$ cat src/rtl/adc_frame_packer.sv
// adc_frame_packer: snapshots seven 12-bit ADC channels on a periodic tick or
// on request, and streams them as a 17-byte checksummed frame (valid/ready).
`timescale 1ns/1ps
module adc_frame_packer #(
  parameter int unsigned PERIOD    = 10000,
  parameter logic [7:0]  SYNC_BYTE = 8'hA5
) (
  input  logic             c1m,
  input  logic             rst,
  input  logic [6:0][11:0] adc_data,
  input  logic             start,
  input  logic             tx_ready,
  output logic [7:0]       tx_data,
  output logic             tx_valid,
  output logic             busy,
  output logic             frame_done,
  output logic             overrun
);

  typedef enum logic {IDLE, SEND} state_t;

  state_t           r_state;
  logic [31:0]      r_per_cnt;
  logic [6:0][11:0] r_shadow;
  logic [4:0]       r_idx;
  logic [7:0]       r_csum;
  logic [7:0]       r_seq;
  logic [7:0]       r_tx_data;
  logic             r_tx_valid;
  logic             r_busy;
  logic             r_frame_done;
  logic             r_overrun;

  logic             w_auto_tick;
  logic             w_trigger;
  logic             w_accept;
  logic [4:0]       w_idx_nxt;
  logic [7:0]       w_csum_nxt;
  logic [7:0]       w_byte_nxt;

  assign w_auto_tick = (PERIOD != 0) && (r_per_cnt == 32'(PERIOD - 1));
  assign w_trigger   = start | w_auto_tick;
  assign w_accept    = r_tx_valid & tx_ready;

  // Free-running period counter, independent of the frame state.
  always_ff @(posedge c1m) begin
    if (rst) begin
      r_per_cnt <= '0;
    end else if (w_auto_tick || (PERIOD == 0)) begin
      r_per_cnt <= '0;
    end else begin
      r_per_cnt <= r_per_cnt + 32'd1;
    end
  end

  // tx_data is registered, so the byte for index+1 is formed one accept ahead;
  // the checksum byte therefore uses the sum including the byte being accepted.
  always_comb begin
    w_idx_nxt  = r_idx + 5'd1;
    w_csum_nxt = r_csum;
    if ((r_idx >= 5'd1) && (r_idx <= 5'd15)) begin
      w_csum_nxt = r_csum + r_tx_data;
    end
    w_byte_nxt = w_csum_nxt;
    if (w_idx_nxt == 5'd1) begin
      w_byte_nxt = r_seq;
    end
    for (int unsigned k = 0; k < 7; k++) begin
      if (w_idx_nxt == 5'(2 + 2 * k)) begin
        w_byte_nxt = {4'h0, r_shadow[k][11:8]};
      end
      if (w_idx_nxt == 5'(3 + 2 * k)) begin
        w_byte_nxt = r_shadow[k][7:0];
      end
    end
  end

  always_ff @(posedge c1m) begin
    if (rst) begin
      r_state      <= IDLE;
      r_shadow     <= '0;
      r_idx        <= '0;
      r_csum       <= '0;
      r_seq        <= '0;
      r_tx_data    <= '0;
      r_tx_valid   <= 1'b0;
      r_busy       <= 1'b0;
      r_frame_done <= 1'b0;
      r_overrun    <= 1'b0;
    end else begin
      r_frame_done <= 1'b0;
      r_overrun    <= 1'b0;
      case (r_state)
        IDLE: begin
          if (w_trigger) begin
            r_shadow   <= adc_data;
            r_csum     <= '0;
            r_idx      <= '0;
            r_tx_data  <= SYNC_BYTE;
            r_tx_valid <= 1'b1;
            r_busy     <= 1'b1;
            r_state    <= SEND;
          end
        end
        SEND: begin
          r_overrun <= w_trigger;
          if (w_accept) begin
            r_csum <= w_csum_nxt;
            if (r_idx == 5'd16) begin
              r_state      <= IDLE;
              r_tx_valid   <= 1'b0;
              r_busy       <= 1'b0;
              r_tx_data    <= '0;
              r_seq        <= r_seq + 8'd1;
              r_frame_done <= 1'b1;
            end else begin
              r_idx     <= w_idx_nxt;
              r_tx_data <= w_byte_nxt;
            end
          end
        end
        default: r_state <= IDLE;
      endcase
    end
  end

  assign tx_data    = r_tx_data;
  assign tx_valid   = r_tx_valid;
  assign busy       = r_busy;
  assign frame_done = r_frame_done;
  assign overrun    = r_overrun;

endmodule

$ cat config.mk
export PLATFORM = ihp-sg13g2
export DESIGN_NAME = adc_frame_packer
export DESIGN_NICKNAME = d
export VERILOG_FILES = /design/src/rtl/adc_frame_packer.sv
export SDC_FILE = /design/constraint.sdc
export NUM_CORES = 1
export LEC_CHECK = 0
export ABC_AREA = 1
export BUFFER_PORTS_ARGS = -buffer_cell sg13g2_buf_2
export CAP_MARGIN = 0
export CORE_MARGIN = 25
export CORE_UTILIZATION = 45
export CTS_BUF_LIST = sg13g2_buf_16
export DETAILED_ROUTE_END_ITERATION = 8
export PLACE_DENSITY = 0.7
export SKIP_CTS_REPAIR_TIMING = 1
export SLEW_MARGIN = 20
export SYNTH_ARGS = -nofsm -noshare
export SYNTH_HDL_FRONTEND = slang
export SYNTH_SLANG_ARGS = --single-unit
export TNS_END_PERCENT = 50
$ cat constraint.sdc
create_clock -name c1m -period 2.35 [get_ports c1m]
set_input_delay 0.47 -clock c1m [delete_from_list [all_inputs] [get_ports c1m]]
set_output_delay 0.47 -clock c1m [all_outputs]
set_load 0.02 [all_outputs]
=== Yosys cells after proc, flatten, opt, wreduce, memory -nomap -nowiden ===
Cells that the tools add are included.

* Logic and storage cells: 92
* Output and inout bits: 12
* Register bits: 149

* Multiplexer cells: 36
* Add/subtract/negate cells: 4
* Bitwise logic cells: 4
* $lt $le $gt $ge: 2
* Reduce and logical (&&, ||, !) cells: 9
* Equality and inequality tests: 21

{| class="wikitable"
|+ Operators by type and width
! cell !! count
|-
| $mux 8 || 21
|-
| $eq 5x4->1 const B || 8
|-
| $add 32x1->32 const B || 1
|-
| $eq 32x14->1 const B || 1
|-
| $pmux 8 s2 || 2
|-
| $eq 5x3->1 const B || 4
|-
| $mux 5 || 3
|-
| $eq 5x2->1 const B || 2
|-
| $pmux 5 s2 || 1
|-
| $reduce_and 3->1 || 3
|-
| $add 8x1->8 const B || 1
|-
| $add 8x8->8 || 1
|-
| $mux 1 || 7
|-
| $add 5x1->5 const B || 1
|-
| $eq 5x1->1 const B || 1
|-
| $eq 5x5->1 const B || 1
|-
| $ge 5x1->1 const B || 1
|-
| $le 5x4->1 const B || 1
|-
| $ne 2x1->1 const B || 2
|-
| $ne 2x2->1 const B || 2
|-
| $pmux 1 s2 || 2
|-
| $reduce_and 2->1 || 2
|-
| $reduce_or 2->1 || 2
|-
| $reduce_or 3->1 || 1
|-
| other kinds (4) || 5
|}

=== Logic depth before layout (Yosys ltp) ===
Gate-level depths: netlist (run 1).

* Depth in word-level cells: 21
* Gate-level depth with buffers: 30

=== Least setup slack after synthesis (run 1) ===
No wires, ideal clock.

* Kind: register to register
* Start: reg r_per_cnt[0]
* End: reg r_per_cnt[31]
* Setup time: 0.125 ns
* Stages on the path, launching flop included: 30
* Path slack: 0.004 ns
* Data arrival time: 2.220 ns
* Required time: 2.225 ns
* Clock period less this slack: 2.346 ns
* Cells stage by stage: dfrbpq_1 > nand2_2 > nor2b_2 > nand2_2 > nor2b_2 > nand2_2 > nor2b_2 > nand2_2 > nor2b_2 > nand2_2 > nor2b_2 > nand2_2 > nor2_2 > nand2_2 > nor2b_2 > nand2_2 > nor2b_2 > nand2_2 > nor2b_2 > nand2_2 > nor2b_2 > nand2_2 > nor2b_2 > nand2_2 > nor3_2 > nand2_2 > nor3_2 > nand2_2 > nor3_1 > nor3_2

* Word-level cells in the longest chain between the ends: 2
* Elaborated cells on any way between the ends: 3

{| class="wikitable"
|+ RTL lines
! what !! line !! text
|-
| start: declaration || 23 || <nowiki>logic [31:0] r_per_cnt;</nowiki>
|-
| start signal: assignment || 52 || <nowiki>r_per_cnt <= r_per_cnt + 32'd1;</nowiki>
|-
| parallel branches: the longest is 2 deep, another holds $add 32x1->32 || n/a ||
|}

Parallel ways; which one is timed is not known.
A chain may end at the register's enable or synchronous reset.

=== Worst setup path after layout (run 1) ===
* Start: reg r_per_cnt[1]
* End: reg r_per_cnt[31]

Same word-level chain as after synthesis.

==> summary.md, run 1 <==
| Metric | Value |
|---|---|
| Initial Utilization | 45.9% |
| Tot GR Track Use | under 10% |
| Placement Setup Slack | -0.0461 ns |
| Main combinational cell family by area after synthesis | simple AND/OR/NAND/NOR gates |
| Fin crit share | 104% |
| Pin count of the biggest net entering global routing | 17 |
| Register area share after synthesis | a little over half |
| Ys Warns | 1 |
| Worst-Skew Late Latency | slightly below 0.3 ns |
| Util after Layout | about three fifths |
| Port bufs | about 100 |
| Grt ovf | 0 |
| Worst setup EP type | flop |
| Most Frequent Cell on Critical Path | nand2_2 |
| Final TNS setup | -0.238 ns |
| F_max | approximately 410 MHz |
| Synthesized instance count | approximately 980 |
| Clk sinks | around 150 |
| Worst path bufs/invs | 0 |
| Top cell family by delay on the critical path | simple AND/OR/NAND/NOR gates |
| CP Data Required Time | 2.51 ns |
| Cell area after layout | about 0.019 sq mm |
| P&R area growth vs syn | 34.6% |
| Run status | finished, violations left |
| Root Buffer | buf_16 |
| Fin. Hold Viols | 0 |
| Via density | between 5 and 6 |
| Xor and xnor area share after synthesis | 1.03% |
| Worst-margin pin slew | approximately 0.3 ns |
| CTS tree | built |
| Syn Std Cell Area | 0.0140 sq mm |
| Tapcells | 0 |
| Slew Limit Fails | 0 |
| CP max stage cell | dfrbpq_1 |
| Distinct cell type count after synthesis | 27 |
| Worst-path fanout max | 3 |
| Mean Syn Cell Area | 14.3 sq um |
| Max-cap violations | 0 |
| Fin nets | ~1400 |
| Max-fanout violation count | 1 |
| Main flop type after synthesis | dfrbpq_1 |
| Layout cell share with drive strength beyond 1 | 15.5% |
| Final hold slack | 0.263 ns |
| Placed inst area | ~0.016 sq mm |
| Setup slack after layout | -0.104 ns |
| Ant diodes | 0 |
| GPL Wtd Cong | approximately 0.51 |
| Critical Path Start Type | flop |
| Commonest non-fill, non-tap cell in the layout | inv_1 |
| Flops & latches, synth | between 100 and 150 |
| Leak pwr | 852 nW |
| Mux contribution to synthesized area | 0% |
| Number of global-route vias before repair | 7212 |
| Clk_skew | about 0.0071 ns |
| Drt total wl | ~30 mm |
| Critical Path AT | 2.61 ns |
| HP Class | flop to flop |
| First-pass GRT wire length | between 40 and 50 mm |
| # setup viols final | 3 |
| Residual DRC count | 0 |
| Fill cells | approximately 1600 |
| Max clock buf depth | 3 |
| Initial antenna violation count | 0 |
| Post-synthesis compound-gate area fraction | about 18% |
| Fin crit period | between 2 and 2.5 ns |
| Multi-input gate area | between 0.005 and 0.006 sq mm |
| Simple-gate share of the synthesized area | approximately a fifth |
| Type of the worst setup path | flop to flop |
| Most frequent cells in the layout | 168 x inv_1, 149 x tiehi, 143 x dfrbpq_1, 135 x a21oi_1, 124 x o21ai_1 |
| Row count | 46 |
| DP Wirelength | ~23 mm |
| Core Area | roughly 0.031 sq mm |
| Largest stage delay on the critical path | 0.18 ns |
| Die Wd | approximately 230 um |
| I/O pins | 100 |
| Drt wl/cell | between 20 and 25 um |
| Die footprint | 0.0513 sq mm |
| Failing checks | fanout limit, setup timing |
| FF+latch area | around 0.0073 sq mm |
| Max transition margin | between 80% and 90% |
| PwrDens | between 400 and 500 mW/mm^2 |
| H-tree depth | 5 |
| Die height | roughly 230 um |
| Worst-case vdd ir drop | between 8000 and 9000 uV |
| DRT antenna net count | 0 |
| CTS Buf Count | between 40 and 50 |
| TritonRoute pass-1 iters | 4 |
| Clock-pin transition on the worst setup and hold timing paths | approximately 0.02 ns |
| Via count | just over 7000 |
| Starting DRT DRC Count | about 350 |
| Unrepaired setup endpoints after global routing | true |
where the power goes:
group	switching, W	internal (W)	total [W]
combinational	0.000386	0.000207	0.000593
clock	0.00108	0.00303	0.00411
sequential	0.0000482	0.00360	0.00364
stage by stage:
| stage | total power [W] | cells |
|---|---|---|
| 6_report | 0.00835 | 1357 |
| 3_5_place_dp | 0.00424 | 1285 |
| 5_1_grt | 0.00858 | 1357 |
| 3_3_place_gp | 0.00423 | 1285 |
| 4_1_cts | 0.00836 | 1345 |
| 2_1_floorplan | 0.00400 | 1130 |
final cells by class:
type | count | share of cell area, %
sequential | 149 | 38.7
timing repair buffer | 211 | 9.14
tie | 149 | 5.72
clock buffer | 49 | 11.8
inverter | 158 | 4.56
clock inverter | 11 | 0.317
multi-input combinational | 630 | 29.8
worst paths after layout:
path / startpoint / end / slack (ns) / depth (start not counted)
setup / recovery: r_per_cnt[1] / r_per_cnt[31] / -0.10 / 30
hold / removal: r_per_cnt[0] / r_per_cnt[0] / 0.26 / 1
setup reg to reg: r_per_cnt[1] / r_per_cnt[31] / -0.10 / 30
hold reg to reg: r_per_cnt[0] / r_per_cnt[0] / 0.26 / 1
cell usage after synthesis, types with 9 or more instances:
library cell    n  area (sq um)
nor2b_2        10           127
nand2b_1        9          81.6
nor3_1         44           399
o21ai_1       124          1120
nand3_1        18           163
a22oi_1        10           108
inv_1         158           860
dfrbpq_1      149          7300
buf_1          44           319
a21oi_1       136          1230
nor2_1         84           610
nand2_2        14           152
nand2_1       136           987
metal layers:
metal,part of all wire (%),routed length (um),track usage [%],vias to the layer above
Metal1,-,-,-,3899
Metal2,57,17100,20.3,3187
Metal3,41,12200,11.5,101
Metal4,1.9,564,0.0598,0
Metal5,0,0,0,-
flip-flops by register name (all words and copies together) (netlist names):
signal	cells
r_shadow	84
r_per_cnt	32
r_csum	8
r_seq	8
tx_data	8
r_idx	5
busy	1
frame_done	1
overrun	1
r_state	1
logic make-up (layout without fill, tap and decap cells):
group | after synthesis | count (layout)
simple gates | 341 | 341
compound gates | 279 | 279
buf+inv | 202 | 429
flops | 149 | 149
xor+xnor | 10 | 10
other cells | 1 | 149
Note: power is estimated with default switching activity, not from simulation.
==> inputs of run 2 (changes only) <==
Settings changed: CORE_UTILIZATION 45 to 53, CTS_BUF_LIST sg13g2_buf_16 to sg13g2_buf_8 sg13g2_buf_16, PLACE_DENSITY 0.7 to 0.81.
==> run 2 against run 1 <==
Net effect:
- the flow still finishes with violations (fanout limit, setup timing)
- global-route usage increased by 0.78 points
- fmax decreased by 1.4%
- clock power decreased by 29%
- die area decreased by 12%
- clock skew decreased by 0.0018 ns
- worst setup slack got worse by 0.034 ns
- cell area decreased by 4.3%
- cell count decreased by 1.3%
- utilization increased by 8.3 points
- critical endpoint is now r_per_cnt[29]
==> summary.md, run 2 (synthesis gave the netlist of run 1 again) <==
| Metric | Value |
|---|---|
| Cell area after layout | 0.0181 sq mm (-4.3%) |
| Grt ovf | 0 (unchanged) |
| Clk_skew | 0.00526 ns (-0.00184 ns) |
| Clock-pin transition on the worst setup and hold timing paths | 0.02 ns (about the same) |
| Root Buffer | buf_8 |
| Commonest non-fill, non-tap cell in the layout | inv_1 |
| Max transition margin | 83.4% (-4.7 points) |
| Worst-case vdd ir drop | 30500 uV (+260%) |
| Routed Metal2 length | 16.2 mm (-5.1%) |
| Die height | 213 um (-6.1%) |
| Run status | finished, violations left |
| Row count | 42 (-8.7%) |
| Largest regs | r_shadow x84, r_per_cnt x32 |
| Initial antenna violation count | 0 (unchanged) |
| Placed inst area | 0.0162 sq mm (-1.1%) |
| Failing checks | fanout limit, setup timing |
| TritonRoute pass-1 iters | 5 (+1) |
| Worst-Skew Late Latency | 0.37 ns (+0.08 ns) |
| Tot GR Track Use | 8.51% (+0.78 points) |
| Fin nets | 1419 (-1.2%) |
| Most frequent cells in the layout | 168 x inv_1, 149 x tiehi, 141 x dfrbpq_1, 135 x a21oi_1, 126 x nand2_1 |
| Fin. Hold Viols | 0 (unchanged) |
| Initial Utilization | 54.5% (+8.5 points) |
| Top reg by flops | r_shadow |
| H-tree depth | 5 (unchanged) |
| Pin count of the biggest net entering global routing | 17 (unchanged) |
| Largest stage delay on the critical path | 0.20 ns (+0.02 ns) |
| Worst setup EP type | flop |
| Final hold slack | 0.269 ns (+0.00566 ns) |
| DP Cell Count | 1260 (-1.9%) |
| Number of global-route vias before repair | 7118 (-1.3%) |
| DP Wirelength | 23.0 mm (-0.31%) |
| Setup slack after layout | -0.138 ns (-0.0341 ns) |
| Final TNS setup | -0.523 ns (-0.286 ns) |
| First-pass GRT wire length | 45.0 mm (-2.4%) |
| Clk sinks | 149 (unchanged) |
| Core Area | 0.0258 sq mm (-16%) |
| Power, Total | 0.00715 W (-14%) |
| Ant diodes | 0 (unchanged) |
| Via count | 7227 (+0.56%) |
| Drt wl/cell | 22.0 um (+0.18%) |
| Critical Path Start Type | flop |
| DRT antenna net count | 0 (unchanged) |
| Most Frequent Cell on Critical Path | nand2_2 |
| Max reg flops | 84 (unchanged) |
| I/O pins | 100 (unchanged) |
| Drt total wl | 29.5 mm (-1.1%) |
| Max-cap violations | 0 (unchanged) |
| Starting DRT DRC Count | 443 (+25%) |
| Fin crit share | 106% (+1.5 points) |
| Tapcells | 0 (unchanged) |
| Unrepaired setup endpoints after global routing | true |
| Leak pwr | 593 nW (-30%) |
| GPL Wtd Cong | 0.524 (+3.6%) |
| Die footprint | 0.0452 sq mm (-12%) |
| PwrDens | 396 mW/mm^2 (-10%) |
| Layout cell share with drive strength beyond 1 | 16.4% (+0.94 points) |
| Slew Limit Fails | 0 (unchanged) |
| Max-fanout violation count | 1 (unchanged) |
| Critical Path AT | 2.73 ns (+0.12 ns) |
| Type of the worst setup path | flop to flop |
| # setup viols final | 5 (+2) |
| Via density | 5.39 (+1.8%) |
| F_max | 402 MHz (-1.4%) |
| Port bufs | 99 (unchanged) |
| Max clock buf depth | 3 (unchanged) |
| Worst-margin pin slew | 0.415 ns (+0.117 ns) |
| CP max stage cell | dfrbpq_2 |
| Die Wd | 213 um (-6.1%) |
| WL Metal3 | 12.1 mm (-0.69%) |
| Routed wl Metal4 | 1.20 mm (+110%) |
| CP Data Required Time | 2.59 ns (+0.08 ns) |
| Worst-path fanout max | 3 (unchanged) |
| Fin cells | 1340 (-1.3%) |
| Residual DRC count | 0 (unchanged) |
| HP Class | input port to flop |
| CTS Buf Count | 49 (unchanged) |
| Fin crit period | 2.49 ns (+0.0341 ns) |
| CTS tree | built |
| P&R area growth vs syn | 28.8% |
-- run 2: power breakdown --
part           switching [W]  total [W]  internal [W]
Combinational       0.000386   0.000587      0.000200
Clock               0.000892    0.00292       0.00203
Sequential         0.0000501    0.00364       0.00359
-- run 2: worst paths after layout --
path         cells past startpoint  slack [ns]             to         start
max reg2reg                     30       -0.14  r_per_cnt[29]  r_per_cnt[0]
min reg2reg                      1        0.28   r_per_cnt[0]  r_per_cnt[0]
max                             30       -0.14  r_per_cnt[29]  r_per_cnt[0]
min                              2        0.27        r_state           rst
-- run 2: final cells by class --
cell class / count / area [sq um]
Fill cell: 1214 / 7690
Sequential cell: 149 / 7310
Multi-Input combinational cell: 630 / 5650
Timing Repair Buffer: 194 / 1600
Clock buffer: 49 / 1500
Tie cell: 149 / 1080
Inverter: 158 / 862
Clock inverter: 11 / 59.9
-- run 2: through the flow --
stage	utilization, %	setup WS, ns
after global routing	70.2	-0.338
after CTS	69.1	-0.0456
after global placement	63.0	0.0580
after detailed placement	63.0	-0.0440
final	70.2	-0.138
after floorplan	-	0.00446
-- run 2: worst max-delay path: cells and delay by family, from the launching register on --
kind	cells	cell delay [ns]
flip-flops	1	0.20
buffers and inverters	2	0.18
AND/OR/NAND/NOR	28	1.98
-- run 2: per-layer routing --
layer,track usage (%),part of all wire [%],vias up
Metal5,0,0,-
Metal4,0.496,4.1,0
Metal3,12.8,41,167
Metal2,21.8,55,3190
Metal1,-,-,3870
==> inputs of run 3 (changes only) <==
Settings changed: CORE_UTILIZATION 53 to 62, CTS_CLUSTER_SIZE set to 4, PLACE_DENSITY 0.81 to 0.89.
Clock period 2.35 ns to 3 ns, I/O delays scaled along.
==> run 3 against run 2 <==
Net effect:
- the run ends with fanout limit unresolved
- global-route usage up 1.7 points
- clock skew hardly changed
- via count increased by 3.9%
- register-to-register slack gained 0.23 ns
==> summary.md, run 3 (synthesis gave the netlist of run 1 again) <==
| Metric | Value |
|---|---|
| Top reg by flops | r_shadow |
| Core Area | 0.0221 sq mm (-14%) |
| CP max stage cell | dfrbpq_1 |
| Fin cells | 1315 (-1.9%) |
| Worst-case vdd ir drop | 8190 uV (-73%) |
| TritonRoute pass-1 iters | 5 (unchanged) |
| Via density | 5.71 (+5.9%) |
| Die footprint | 0.0402 sq mm (-11%) |
| Row count | 39 (-7.1%) |
| Clock-pin transition on the worst setup and hold timing paths | 0.02 ns (about the same) |
| R2R Path Start | r_per_cnt[1] |
| Commonest non-fill, non-tap cell in the layout | inv_1 |
| Critical Path Start Type | flop |
| Sw frac | 18.5% (-0.040 points) |
| Port bufs | 99 (unchanged) |
| Number of global-route vias before repair | 7263 (+2.0%) |
| Type of the worst setup path | flop to flop |
| FF+latch area | 0.00730 sq mm (-0.17%) |
| Largest regs | r_shadow x84, r_per_cnt x32 |
| Max reg flops | 84 (unchanged) |
| Initial antenna violation count | 0 (unchanged) |
| # setup viols final | 0 (-5) |
| CTS Buf Count | 49 (unchanged) |
| Layout cell share with drive strength beyond 1 | 13.5% (-2.9 points) |
| PwrDens | 315 mW/mm^2 (-20%) |
| CP startpoint | r_per_cnt[1] |
| Die height | 200 um (-5.8%) |
| GPL Wtd Cong | 0.520 (-0.74%) |
| Clock share of power | 40.9% (about the same) |
| Routed wl Metal4 | 1.89 mm (+58%) |
| Run status | finished, violations left |
| CP Data Required Time | 3.24 ns (+0.65 ns) |
| Power, Total | 0.00559 W (-22%) |
| Routed Metal2 length | 17.4 mm (+7.3%) |
| Leak pwr | 406 nW (-32%) |
| DRT antenna net count | 0 (unchanged) |
| Pin count of the biggest net entering global routing | 17 (unchanged) |
| DP Cell Count | 1243 (-1.3%) |
| DP Wirelength | 22.3 mm (-3.1%) |
| HP Class | flop to flop |
| Net Switching | 0.00104 W (-22%) |
| Hold path start | r_per_cnt[0] |
| Clk_skew | 0.00560 ns (+0.000340 ns) |
| I/O pins | 100 (unchanged) |
| Final hold slack | 0.277 ns (+0.00824 ns) |
| Multi-input gate area | 0.00554 sq mm (-1.8%) |
| Grt ovf | 0 (unchanged) |
| Max-fanout violation count | 1 (unchanged) |
| Max transition margin | 79.2% (-4.2 points) |
| Worst-Skew Late Latency | 0.37 ns (about the same) |
| Fin nets | 1394 (-1.8%) |
| Slew Limit Fails | 0 (unchanged) |
| Tapcells | 0 (unchanged) |
| Worst-margin pin slew | 0.521 ns (+0.106 ns) |
| Final TNS setup | 0 ns (+0.523 ns) |
| Tot GR Track Use | 10.2% (+1.7 points) |
| Drt total wl | 31.4 mm (+6.4%) |
| Worst-path fanout max | 3 (unchanged) |
| Initial Utilization | 63.6% (+9.1 points) |
| Residual DRC count | 0 (unchanged) |
| Failing checks | fanout limit |
| Most frequent cells in the layout | 169 x inv_1, 149 x tiehi, 148 x dfrbpq_1, 136 x nand2_1, 136 x a21oi_1 |
| Via count | 7512 (+3.9%) |
| Fin crit period | 2.91 ns (+0.421 ns) |
| Root Buffer | buf_8 |
| Internal power | 0.00455 W (-22%) |
| Fill cells | 815 (-33%) |
| P&R area growth vs syn | 26.6% |
| Worst path bufs/invs | 0 (-2) |
| Largest stage delay on the critical path | 0.20 ns (about the same) |
| First-pass GRT wire length | 47.0 mm (+4.4%) |
| Critical Path AT | 3.15 ns (+0.42 ns) |
| Starting DRT DRC Count | 607 (+37%) |
| Drt wl/cell | 23.9 um (+8.4%) |
| Worst setup EP type | flop |
| CTS tree | built |
| WL Metal3 | 12.1 mm (-0.40%) |
| Most Frequent Cell on Critical Path | nand2_2 |
| F_max | 344 MHz (-14%) |
| Clk sinks | 149 (unchanged) |
| H-tree depth | 5 (unchanged) |
| Top cell family by delay on the critical path | simple AND/OR/NAND/NOR gates |
| Ant diodes | 0 (unchanged) |
| Max-cap violations | 0 (unchanged) |
| Flop pwr share | 51.0% (about the same) |
| Fin. Hold Viols | 0 (unchanged) |
| Fin crit share | 97.0% (-8.9 points) |
| Combinational Power Share | 8.0% (-0.2 points) |
| Max clock buf depth | 3 (unchanged) |
| Die Wd | 200 um (-5.8%) |
## run 3: cell count changes in the layout (fill, tap and decap cells not counted), moves of 2 or more
cell and delta:
buf_1 -16, buf_2 -9, dfrbpq_1 +7, dfrbpq_2 -7, nand2_1 +10, nand2_2 -10
nor2_1 +11, nor2_2 -11, nor3_1 +2, nor3_2 -2
## run 3: metal layers
layer   global-route usage, %  share of wire [%]  vias to the layer above
Metal1                      -                  -                     3831
Metal4                  0.369                6.0                        8
Metal3                   14.2                 38                      288
Metal5                      0               0.19                        -
Metal2                   27.8                 55                     3385
## run 3: final cells by class
cell class              count  area share, %
clock buffers              49           8.47
clock inverters            11          0.337
inverters                 158           4.84
multi-input cells         630           31.2
flip-flops and latches    149           41.1
tie cells                 149           6.09
repair buffers            169           7.92
## run 3: power groups by stage
stage	clock network, W	registers, W	logic [W]
after global routing	0.00239	0.00286	0.000501
final	0.00229	0.00285	0.000449
after CTS	0.00229	0.00285	0.000437
after global placement	0	0.00287	0.000418
after detailed placement	0	0.00287	0.000429
after floorplan	0	0.00286	0.000277
## run 3: worst paths after layout
| path | slack [ns] | end | cells past startpoint |
|---|---|---|---|
| setup / recovery | 0.09 | r_per_cnt[31] | 29 |
| setup reg to reg | 0.09 | r_per_cnt[31] | 29 |
| hold reg to reg | 0.28 | r_per_cnt[0] | 1 |
| hold / removal | 0.28 | r_per_cnt[0] | 1 |
## run 3: metrics by stage
step / worst slack [ns] / utilization (%) / area, sq um
after floorplan: 0.654 / - / 15100
after global placement: 0.540 / 72.9 / 16100
after detailed placement: 0.327 / 72.9 / 16100
after CTS: 0.145 / 80.0 / 17700
after global routing: -0.118 / 80.4 / 17800
final: 0.0914 / 80.4 / 17800
